==> src/rtl/dmem_defs.sv <==
// Shared definitions for the data memory arbiter:
// FSM encodings, default widths and the wait-counter width helper.
package dmem_defs;

  localparam int DATA_WIDTH = 32;
  localparam int ADDR_WIDTH = 8;

  typedef enum logic [1:0] {
    IDLE      = 2'd0,
    HOST_DATA = 2'd1,
    HOST_ACK  = 2'd2
  } state_e;

  function automatic int cnt_width(int max_wait);
    return (max_wait < 1) ? 1 : $clog2(max_wait + 1);
  endfunction

endpackage

==> src/rtl/dmem_arbiter_if.sv <==
// Pipeline, host and memory-side signals of the data memory arbiter.
// slave = arbiter side, master = the surrounding pipeline/host/memory.
interface dmem_arbiter_if #(
  parameter int DW = 32,
  parameter int AW = 8
);

  logic          pipe_mem_req;
  logic          pipe_wen;
  logic [DW-1:0] pipe_addr;
  logic [DW-1:0] pipe_wdata;
  logic [DW-1:0] pipe_rdata;
  logic          pipe_stall;
  logic          host_req;
  logic          host_wen;
  logic [AW-1:0] host_addr;
  logic [DW-1:0] host_wdata;
  logic          host_ack;
  logic [DW-1:0] host_rdata;
  logic [AW-1:0] mem_addr;
  logic [DW-1:0] mem_din;
  logic          mem_wen;
  logic [DW-1:0] mem_dout;

  modport slave (
    input  pipe_mem_req, pipe_wen, pipe_addr, pipe_wdata,
    input  host_req, host_wen, host_addr, host_wdata,
    input  mem_dout,
    output pipe_rdata, pipe_stall, host_ack, host_rdata,
    output mem_addr, mem_din, mem_wen
  );

  modport master (
    output pipe_mem_req, pipe_wen, pipe_addr, pipe_wdata,
    output host_req, host_wen, host_addr, host_wdata,
    output mem_dout,
    input  pipe_rdata, pipe_stall, host_ack, host_rdata,
    input  mem_addr, mem_din, mem_wen
  );

endinterface

==> src/rtl/dmem_starve_cnt.sv <==
// Saturating count of IDLE cycles a host request has been denied.
module dmem_starve_cnt
  import dmem_defs::*;
#(
  parameter int MAX_WAIT = 4
) (
  input  logic clk,
  input  logic rst_n,
  input  logic inc,
  input  logic clr,
  output logic at_max
);

  localparam int W = cnt_width(MAX_WAIT);
  localparam logic [W-1:0] MAX = W'(MAX_WAIT);

  logic [W-1:0] cnt_q, cnt_d;

  assign at_max = (cnt_q == MAX);

  always_comb begin
    cnt_d = cnt_q;
    if (clr)
      cnt_d = '0;
    else if (inc && !at_max)
      cnt_d = cnt_q + W'(1);
  end

  always_ff @(posedge clk or negedge rst_n) begin
    if (!rst_n) cnt_q <= '0;
    else        cnt_q <= cnt_d;
  end

endmodule

==> src/rtl/dmem_arbiter.sv <==
// Shares the single-port data memory between the MEM stage and the
// host port; the pipeline wins until the host has waited MAX_WAIT cycles.
module dmem_arbiter
  import dmem_defs::*;
#(
  parameter int data_width = DATA_WIDTH,
  parameter int addr_width = ADDR_WIDTH,
  parameter int MAX_WAIT   = 4
) (
  input logic         clk,
  input logic         rst_n,
  dmem_arbiter_if.slave bus
);

  state_e                  state_q, state_d;
  logic                    ack_q, ack_d;
  logic [data_width-1:0]   rdata_q, rdata_d;
  logic                    hwen_q, hwen_d;
  logic                    at_max;
  logic                    grant;
  logic                    idle;
  logic [addr_width-1:0]   pipe_a;

  assign idle   = (state_q == IDLE);
  assign pipe_a = bus.pipe_addr[addr_width-1:0];

  // Gated by rst_n so nothing reaches the memory while held in reset.
  assign grant = rst_n & idle & bus.host_req &
                 (~bus.pipe_mem_req | at_max);

  dmem_starve_cnt #(
    .MAX_WAIT (MAX_WAIT)
  ) u_starve (
    .clk    (clk),
    .rst_n  (rst_n),
    .inc    (idle & bus.host_req & ~grant),
    .clr    (grant | (idle & ~bus.host_req)),
    .at_max (at_max)
  );

  always_comb begin
    bus.mem_addr   = pipe_a;
    bus.mem_din    = bus.pipe_wdata;
    bus.mem_wen    = rst_n & bus.pipe_mem_req & bus.pipe_wen;
    bus.pipe_stall = 1'b0;
    unique case (1'b1)
      grant: begin
        bus.mem_addr   = bus.host_addr;
        bus.mem_din    = bus.host_wdata;
        bus.mem_wen    = bus.host_wen;
        bus.pipe_stall = bus.pipe_mem_req;
      end
      default: ;
    endcase
  end

  assign bus.pipe_rdata = bus.mem_dout;
  assign bus.host_ack   = ack_q;
  assign bus.host_rdata = rdata_q;

  always_comb begin
    state_d = state_q;
    ack_d   = 1'b0;
    rdata_d = rdata_q;
    hwen_d  = hwen_q;
    unique case (state_q)
      IDLE: begin
        if (grant) begin
          state_d = HOST_DATA;
          hwen_d  = bus.host_wen;
        end
      end
      HOST_DATA: begin
        state_d = HOST_ACK;
        ack_d   = 1'b1;
        if (!hwen_q) rdata_d = bus.mem_dout;
      end
      HOST_ACK: state_d = IDLE;
      default:  state_d = IDLE;
    endcase
  end

  always_ff @(posedge clk or negedge rst_n) begin
    if (!rst_n) begin
      state_q <= IDLE;
      ack_q   <= 1'b0;
      rdata_q <= '0;
      hwen_q  <= 1'b0;
    end else begin
      state_q <= state_d;
      ack_q   <= ack_d;
      rdata_q <= rdata_d;
      hwen_q  <= hwen_d;
    end
  end

endmodule

==> src/flat_wrapper.sv <==
// flat-port wrapper written by rule: the top's interface ports become plain ports
module dmem_arbiter_flat import dmem_defs::*;
#(
  parameter int data_width = DATA_WIDTH,
  parameter int addr_width = ADDR_WIDTH,
  parameter int MAX_WAIT   = 4
)
  (clk, rst_n, bus_pipe_mem_req, bus_pipe_wen, bus_pipe_addr, bus_pipe_wdata, bus_host_req, bus_host_wen, bus_host_addr, bus_host_wdata, bus_mem_dout, bus_pipe_rdata, bus_pipe_stall, bus_host_ack, bus_host_rdata, bus_mem_addr, bus_mem_din, bus_mem_wen);
  dmem_arbiter_if #(.DW(32), .AW(8)) bus_i ();
  input logic clk;
  input logic rst_n;
  input wire logic [$bits(bus_i.pipe_mem_req)-1:0] bus_pipe_mem_req;
  input wire logic [$bits(bus_i.pipe_wen)-1:0] bus_pipe_wen;
  input wire logic [$bits(bus_i.pipe_addr)-1:0] bus_pipe_addr;
  input wire logic [$bits(bus_i.pipe_wdata)-1:0] bus_pipe_wdata;
  input wire logic [$bits(bus_i.host_req)-1:0] bus_host_req;
  input wire logic [$bits(bus_i.host_wen)-1:0] bus_host_wen;
  input wire logic [$bits(bus_i.host_addr)-1:0] bus_host_addr;
  input wire logic [$bits(bus_i.host_wdata)-1:0] bus_host_wdata;
  input wire logic [$bits(bus_i.mem_dout)-1:0] bus_mem_dout;
  output wire logic [$bits(bus_i.pipe_rdata)-1:0] bus_pipe_rdata;
  output wire logic [$bits(bus_i.pipe_stall)-1:0] bus_pipe_stall;
  output wire logic [$bits(bus_i.host_ack)-1:0] bus_host_ack;
  output wire logic [$bits(bus_i.host_rdata)-1:0] bus_host_rdata;
  output wire logic [$bits(bus_i.mem_addr)-1:0] bus_mem_addr;
  output wire logic [$bits(bus_i.mem_din)-1:0] bus_mem_din;
  output wire logic [$bits(bus_i.mem_wen)-1:0] bus_mem_wen;
  assign bus_i.pipe_mem_req = bus_pipe_mem_req;
  assign bus_i.pipe_wen = bus_pipe_wen;
  assign bus_i.pipe_addr = bus_pipe_addr;
  assign bus_i.pipe_wdata = bus_pipe_wdata;
  assign bus_i.host_req = bus_host_req;
  assign bus_i.host_wen = bus_host_wen;
  assign bus_i.host_addr = bus_host_addr;
  assign bus_i.host_wdata = bus_host_wdata;
  assign bus_i.mem_dout = bus_mem_dout;
  assign bus_pipe_rdata = bus_i.pipe_rdata;
  assign bus_pipe_stall = bus_i.pipe_stall;
  assign bus_host_ack = bus_i.host_ack;
  assign bus_host_rdata = bus_i.host_rdata;
  assign bus_mem_addr = bus_i.mem_addr;
  assign bus_mem_din = bus_i.mem_din;
  assign bus_mem_wen = bus_i.mem_wen;
  dmem_arbiter #(.data_width(data_width), .addr_width(addr_width), .MAX_WAIT(MAX_WAIT)) u_core (.clk(clk), .rst_n(rst_n), .bus(bus_i));
endmodule
==> config.mk <==
export PLATFORM = asap7
export DESIGN_NAME = dmem_arbiter_flat
export DESIGN_NICKNAME = d
export VERILOG_FILES = /design/src/rtl/dmem_defs.sv /design/src/rtl/dmem_arbiter_if.sv /design/src/rtl/dmem_starve_cnt.sv /design/src/rtl/dmem_arbiter.sv /design/src/flat_wrapper.sv
export SDC_FILE = /design/constraint.sdc
export NUM_CORES = 1
export LEC_CHECK = 0
export ABC_AREA = 0
export BUFFER_PORTS_ARGS = -buffer_cell BUFx2_ASAP7_75t_R
export CAP_MARGIN = 20
export CORE_MARGIN = 1
export CORE_UTILIZATION = 43
export CORNER = WC
export CTS_CLUSTER_DIAMETER = 5
export DETAILED_ROUTE_END_ITERATION = 10
export HOLD_SLACK_MARGIN = 6.0
export PLACE_DENSITY = 0.92
export SYNTH_ARGS = -nofsm -noshare
export SYNTH_HDL_FRONTEND = slang
export SYNTH_SLANG_ARGS = --single-unit
==> constraint.sdc <==
# times in ps, capacitances in fF
create_clock -name clk -period 600 [get_ports clk]
set_input_delay 30 -clock clk [delete_from_list [all_inputs] [get_ports clk]]
set_output_delay 30 -clock clk [all_outputs]
set_load 2 [all_outputs]
Yosys cells after proc, flatten, opt, wreduce, memory -nomap -nowiden
Index checks and enable logic that the tools add are counted.
{"block": "totals", "regBits": 39, "in_bits": 142, "output_inout_bits": 107}
{"block": "classes", "n_addsub": 1, "eq_ne": 3, "mux": 9, "bitwise_logic": 14, "n_reduce_logical": 6}
{"operator": "$mux W32", "count": 1}
{"operator": "$and A1 B1 Y1", "count": 8}
{"operator": "$mux W8", "count": 1}
{"operator": "$mux W3", "count": 2}
{"operator": "$not A1 Y1", "count": 4}
{"operator": "$pmux W2 S2", "count": 1}
{"operator": "$reduce_and A2 Y1", "count": 2}
{"operator": "$add A3 B1 Y3 const B", "count": 1}
{"operator": "$eq A3 B3 Y1 const B", "count": 1}
{"operator": "$mux W1", "count": 3}
{"operator": "$eq A2 B1 Y1 const B", "count": 1}
{"operator": "$logic_not A2 Y1", "count": 1}
{"operator": "$mux W2", "count": 1}
{"operator": "$ne A2 B1 Y1 const B", "count": 1}
{"operator": "$or A1 B1 Y1", "count": 2}
{"operator": "$reduce_bool A2 Y1", "count": 1}
{"operator": "$logic_and A1 B1 Y1", "count": 1}
{"operator": "$logic_not A1 Y1", "count": 1}

Logic depth before layout (Yosys ltp)
Gate-level depths: netlist (run 1).
{"block": "depth", "word_depth": 9, "ltp_mapped": 6, "mapped_depth_nobuf": 4}

Cells and area by module
A second synthesis (run 1) with hierarchy kept.
{"block": "hier_totals", "hier_cells": 300, "area_unflattened_um2": 36.246}
{"mod": "dmem_arbiter", "instances": 1, "cells_per_inst": 281, "area_per_inst_um2": 33.826, "seq_area_each_um2": 13.647}
{"mod": "dmem_starve_cnt", "instances": 1, "cells_per_inst": 19, "area_per_inst_um2": 2.420, "seq_area_each_um2": 1.137}

Worst setup path after synthesis (run 1)
Ideal clock, no wire load.
{"block": "synth_path", "kind": "flip-flop to output port", "from": "register u_core.state_q[1]", "to": "output port bus_mem_addr[0]", "arrival_ps": 307.5, "required_time_ps": 570.0, "slack_ps": 262.5, "stages_incl_launch_ff": 5, "path_buffers": 1, "cell_sequence": "DFFASRHQNx1 > AND4x2 > NAND2x2 > BUFx3 > AO21x1"}
{"block": "synth_via", "elab_chain_len": 5}
{"element": "start, declared", "line": "dmem_arbiter.sv:15", "source": "state_e state_q, state_d;"}
{"element": "start signal, assigned", "line": "dmem_arbiter.sv:90", "source": "state_q <= state_d;"}
{"element": "$logic_not A2 Y1", "line": "dmem_arbiter.sv:24", "source": "assign idle = (state_q == IDLE);"}
{"element": "$and A1 B1 Y1 (3 in a row)", "line": "dmem_arbiter.sv:28", "source": "assign grant = rst_n & idle & bus.host_req &"}
{"element": "$mux W8", "line": "dmem_arbiter.sv:46", "source": "unique case (1'b1)"}
{"element": "end, declared", "line": "flat_wrapper.sv:25", "source": "output wire logic [$bits(bus_i.mem_addr)-1:0] bus_mem_addr;"}
Every way passes these cells.

Final worst setup path (run 1)
{"block": "layout_path", "from": "register u_core.state_q[1]", "to": "output port bus_mem_din[22]"}
{"block": "layout_via", "elab_chain_len": 5}
{"element": "$logic_not A2 Y1", "line": "dmem_arbiter.sv:24"}
{"element": "$and A1 B1 Y1 (3 in a row)", "line": "dmem_arbiter.sv:28"}
{"element": "$mux W32", "line": "dmem_arbiter.sv:46"}
{"element": "end, declared", "line": "flat_wrapper.sv:26", "source": "output wire logic [$bits(bus_i.mem_din)-1:0] bus_mem_din;"}
Every way passes these cells.

==> impl_metrics.yaml, run 1 <==
critical_path:
  critPathBufInv: 2
  crit_start: "u_core.state_q[1]$_DFFE_PN0P_"
  path_common_cell: "BUFx2"
  slowest_delay_ps: 127
  crit_family: "buffers and inverters"
  path_cells: "AND4x2 > BUFx2 > AND3x1 > AO21x1 > BUFx2"
  cp_slowest_cell: "DFFASRHQNx1"
  worst-r2r-setup-slack_ps: 170
  cp_max_fo: 42
  required_ps: 570
  worstSetupPathType: "flop to output pin"
  cp_data_arrival_time_ps: 522
  worstReg2RegStart: "u_core.state_q[1]$_DFFE_PN0P_"
  critPathLaunchType: "flop"
  critPathCaptureType: "output pin"
place:
  hpwl_um: 825
  placed_area_um2: 51.8
  pre_cts_ws_ps: 137
  gp_congestion: 0.578
  io_buffers: 224
grt:
  grt_first_pass_wirelength_um: 1800
  grtUsageTotal: 0.112
  gr-total-overflow: 0
  grt_max_degree: 65
  first_global_vias: 3809
clock_network:
  cts_inserted_buffers: 5
  insertion_delay_ps: 76
  htree_levels: 2
  cts_root_buffer: "BUFx2"
  cts_num_sinks: 39
  cts_tree: "built"
  clk_pin_slew_worst_paths_ps: 51
  post-cts-setup-buffers: 0
  clock_path_buffers: 2
timing:
  max_freq_mhz: 1810
  min_period_over_period: 0.920
  slew_headroom: 0.284
  layout_min_cycle_time_ps: 552
  tightest_slew_ps: 229
  hold_viol_final: 0
  rsz0062_at_grt: "false"
  slew_violations: 0
  clock_skew_ps: 7.76
  tns_ps: 0
  timing.final.ws_setup_ps: 48.2
  setup-violations-final: 0
route:
  vias: 3772
  wl_m3_um: 509
  antenna_left: 0
  wirelength_um: 1140
  routed_via_density: 5.80
  drtPass1Iterations: 4
  wl_m4_um: 227
  m2_length_um: 322
  routedWlPerCell_um: 1.76
  route.detailed.drc: 0
  first_iter_violations: 79
synth:
  synth-seq-cells: 39
  synth_cell_types: 22
  yosys_warnings: 1
  synth_area_per_cell_um2: 0.121
  syn-cell-area_um2: 35.7
  yosysSeqAreaShare: 0.414
  synthCells: 296
power_and_ir_drop:
  powerDensity_nw_per_um2: 4100
  pwr-share-seq: 0.395
  leakage_nw: 580
  ir_drop_uv: 1550
  switching_share: 0.370
  intPower_mw: 0.147
  power_frac_comb: 0.493
  switchingPower_mw: 0.0866
  power_mw: 0.234
  pwr-share-clk: 0.113
finish:
  area_delta_synth_final_pct: 60.1
  finish.instance_area_um2: 57.1
  fillCellCount: 359
  antenna_cells: 0
  drive_gt1_frac: 0.531
  nets: 726
job:
  drv_cap: 0
die:
  die_height_um: 11.1
  initial_utilization: 0.442
  fp.dieW_um: 11.1
  rows: 33
  ios: 249
  coreArea_um2: 80.8
  die_area_um2: 123
worst_hold_path:
  hold_path_startpoint: "bus_host_req"
  hp-class: "input pin to flop"
outcome:
  outcome: "finished clean"
==> state kept, by name (all words and copies together), names as in the netlist <==
signal,flops
u_core.bus.host_rdata,32
u_core.u_starve.cnt_q,3
u_core.state_q,2
u_core.bus.host_ack,1
u_core.hwen_q,1
==> repair_timing <==
action / 4_1_cts / 5_1_grt
hold buffers: 65 / 1
endpoints found under the hold margin: 54 / 1
resized for setup: 0 / 0
==> cells in the final DEF, fill, tap and decap left out, types with 2 or more instances in the layout <==
master / count
AND2x2: 2
AND3x1: 45
AO21x1: 73
BUFx2: 299
DFFASRHQNx1: 39
INVx1: 39
NAND2x1: 3
NOR2x1: 31
OA21x2: 2
TIEHIx1: 39
==> area by class of cell <==
cell class                      instances  area [µm²]  share of cell area
Timing Repair Buffer                  294        21.5               0.376
Multi-Input combinational cell        166        15.0               0.263
Sequential cell                        39        14.8               0.259
Tap cell                               66        1.92              0.0337
Inverter                               39        1.71              0.0299
Tie cell                               39        1.71              0.0299
Clock buffer                            6       0.437             0.00766
Clock inverter                          1      0.0729             0.00128
==> cells in the mapped netlist (all sizes together) <==
cell	n	area, µm²
AO21	73	6.39
BUF	51	4.13
AND3	45	3.94
DFFASRHQN	39	14.8
INV	39	1.71
NOR2	31	2.71
NAND2	4	0.408
AND2	2	0.175
AND4	2	0.219
OA21	2	0.204
AO221	1	0.146
AO31	1	0.233
NAND3	1	0.160
OAI21	1	0.117
OR2	1	0.0875
OR3	1	0.0875
TIEHI	1	0.0437
XNOR2	1	0.160
==> worst min-delay path, cell delays in order <==
cell	delay, ps
BUFx2	28
OR2x2	38
AND3x1	25
==> per-layer routing <==
| layer | GRT usage | share of wire | up-vias |
|---|---|---|---|
| M7 | 0 | 0 | - |
| M6 | 0 | 0 | 0 |
| M5 | 0.0444 | 0.073 | 0 |
| M4 | 0.0838 | 0.20 | 96 |
| M3 | 0.219 | 0.45 | 387 |
| M2 | 0.205 | 0.28 | 1825 |
| M1 | - | - | 1464 |
==> logic make-up (layout without fill, tap and decap cells) <==
logic type                Yosys count  after routing  share of synthesized area
buffers and inverters              90            340                      0.163
and+or+nand+nor                    87             87                      0.218
AOI/OAI and AO/OA                  78             78                      0.199
DFF                                39             39                      0.414
other                               1             39                    0.00123
xor gates and xnor gates            1              1                    0.00449
==> worst paths after layout <==
check                                                              to  cells past startpoint
worst max register to register              u_core.hwen_q$_DFFE_PN0P_                      4
min in group asynchronous       u_core.bus.host_rdata[20]$_DFFE_PN0P_                      3
max in group asynchronous        u_core.bus.host_rdata[6]$_DFFE_PN0P_                      3
worst min register to register              u_core.hwen_q$_DFFE_PN0P_                      2
worst max-delay path                                  bus_mem_din[22]                      5
worst min-delay path             u_core.u_starve.cnt_q[2]$_DFFE_PN0P_                      3
==> power by group through the flow <==
| stage | clock network [mW] | registers (mW) | logic [mW] |
|---|---|---|---|
| global placement | 0 | 0.0928 | 0.106 |
| CTS | 0.0271 | 0.0918 | 0.114 |
| global route | 0.0285 | 0.0936 | 0.121 |
| floorplan | 0 | 0.0919 | 0.0682 |
| finish | 0.0264 | 0.0924 | 0.115 |
| detailed placement | 0 | 0.0933 | 0.108 |
==> stage by stage <==
stage	utilization	hold slack [ps]	instances
2_1_floorplan	-	1.75	334
4_1_cts	0.706	6.16	649
5_1_grt	0.707	9.58	650
3_5_place_dp	0.641	61.8	577
6_report	0.707	16.0	650
3_3_place_gp	0.641	60.7	577
(Power assumes the default switching activity.)
==> run 2: changes to the inputs <==
--- a/config.mk
+++ b/config.mk
@@ -8,6 +8,7 @@
 export ABC_AREA = 0
 export BUFFER_PORTS_ARGS = -buffer_cell BUFx2_ASAP7_75t_R
 export CAP_MARGIN = 20
+export CORE_ASPECT_RATIO = 0.5
 export CORE_MARGIN = 1
 export CORE_UTILIZATION = 43
 export CORNER = WC
==> run 2 against run 1 <==
Effect of this change:
- via count grew 5.0%
- sequential cell count is the same
- critical path type unchanged
- register-to-register slack lost 36 ps
- total power grew 5.6%
- sequential share of layout area grew 0.25 points
- critical path depth shrank 1
==> impl_metrics.yaml, run 2 (synthesis results as in run 1) <==
timing:
  min_period_over_period: 0.965
  tightest_slew_ps: 235
  slew_headroom: 0.264
  tns_ps: 0
  layout_min_cycle_time_ps: 579
  hold_viol_final: 0
  slew_violations: 0
  max_freq_mhz: 1730
  rsz0062_at_grt: "false"
  clock_skew_ps: 4.56
  setup-violations-final: 0
critical_path:
  critPathLaunchType: "flop"
  cp_max_fo: 45
  slowest_delay_ps: 125
  worstSetupPathType: "flop to output pin"
  required_ps: 570
  critPathBufInv: 1
  cp_slowest_cell: "DFFASRHQNx1"
  path_cells: "AND4x2 > NAND2x2 > AO21x1 > BUFx2"
  cp_data_arrival_time_ps: 549
  crit_family: "simple AND/OR/NAND/NOR gates"
  critPathCaptureType: "output pin"
grt:
  grtUsageTotal: 0.113
  gr-total-overflow: 0
  first_global_vias: 3889
  grt_max_degree: 46
  grt_first_pass_wirelength_um: 1810
place:
  gp_congestion: 0.573
  placed_area_um2: 51.3
  place_inst: 558
  io_buffers: 224
  hpwl_um: 842
route:
  antenna_left: 0
  routedWlPerCell_um: 1.94
  vias: 3960
  wirelength_um: 1210
  routed_via_density: 6.32
  route.detailed.drc: 0
  drtPass1Iterations: 4
  first_iter_violations: 81
die:
  die_height_um: 8.44
  coreArea_um2: 79.8
  rows: 23
  initial_utilization: 0.447
  ios: 249
  fp.dieW_um: 14.9
  die_area_um2: 126
finish:
  drive_gt1_frac: 0.528
  layout_commonest_cell: "BUFx2"
  finish.instance_area_um2: 56.6
  mostFrequentLayoutCells: "291 x BUFx2, 73 x AO21x1, 45 x AND3x1"
  fillCellCount: 375
  regArea_um2: 14.8
  multi_input_area_um2: 15.0
  area_delta_synth_final_pct: 58.5
  instances_no_fill: 627
  nets: 722
  antenna_cells: 0
  largest_register_ffs: 32
clock_network:
  cts_root_buffer: "BUFx4"
  cts_inserted_buffers: 5
  cts_tree: "built"
  postCtsResizedCells: 0
  clk_pin_slew_worst_paths_ps: 34
  cts_num_sinks: 39
  htree_levels: 2
  insertion_delay_ps: 80
  clock_path_buffers: 2
power_and_ir_drop:
  leakage_nw: 583
  power_mw: 0.247
  ir_drop_uv: 2160
  powerDensity_nw_per_um2: 4370
worst_hold_path:
  hp-class: "input pin to flop"
outcome:
  outcome: "finished clean"
job:
  drv_cap: 0
==> run 2: layout make-up <==
type                            count  area share
Inverter                           39      0.0301
Timing Repair Buffer              290       0.374
Sequential cell                    39       0.261
Tie cell                           39      0.0301
Clock buffer                        8      0.0152
Multi-Input combinational cell    166       0.266
Tap cell                           46      0.0237
==> run 2: worst paths after layout <==
check                                                       from                                    end  cells after the start  slack [ps]
max                                u_core.state_q[1]$_DFFE_PN0P_                        bus_mem_din[23]                      4          21
min                                              bus_mem_dout[7]   u_core.bus.host_rdata[7]$_DFFE_PN0P_                      3           8
max reg2reg                        u_core.state_q[1]$_DFFE_PN0P_   u_core.u_starve.cnt_q[1]$_DFFE_PN0P_                      3         134
min reg2reg                u_core.bus.host_rdata[28]$_DFFE_PN0P_  u_core.bus.host_rdata[28]$_DFFE_PN0P_                      2         111
max in group asynchronous                                  rst_n  u_core.bus.host_rdata[10]$_DFFE_PN0P_                      3         518
min in group asynchronous                                  rst_n          u_core.state_q[1]$_DFFE_PN0P_                      3          12
==> run 2: where the power goes <==
group	internal (mW)	leakage [nW]	total, mW	switching, mW
combinational	0.0603	482	0.115	0.0541
sequential	0.0779	87.1	0.0929	0.0149
clock	0.0198	14.4	0.0394	0.0196
total	0.158	583	0.247	0.0886
==> run 2: routing by layer <==
metal  track usage  vias up  wire (µm)
M6               0        0          0
M5          0.0718        0        148
M7               0        -          0
M3           0.250      421        596
M1               -     1457          -
M2           0.182     1910        307
M4          0.0537      172        162
==> run 2: stage by stage <==
| step | util | setup WS, ps | hold WS (ps) |
|---|---|---|---|
| floorplan | - | 263 | 1.75 |
| global placement | 0.642 | 126 | 51.0 |
| detailed placement | 0.642 | 123 | 52.2 |
| CTS | 0.705 | 29.2 | 6.05 |
| global route | 0.709 | 5.23 | 6.37 |
| finish | 0.709 | 21.2 | 7.65 |
==> run 2: what timing repair did <==
action,CTS,global route
setup buffers,0,0
hold endpoints to repair,47,4
hold buffers,57,4
==> run 2: tightest hold or removal path: cells and delay by family <==
kind            cells  cell delay [ps]
compound gates      1               32
buf+inv             2               51
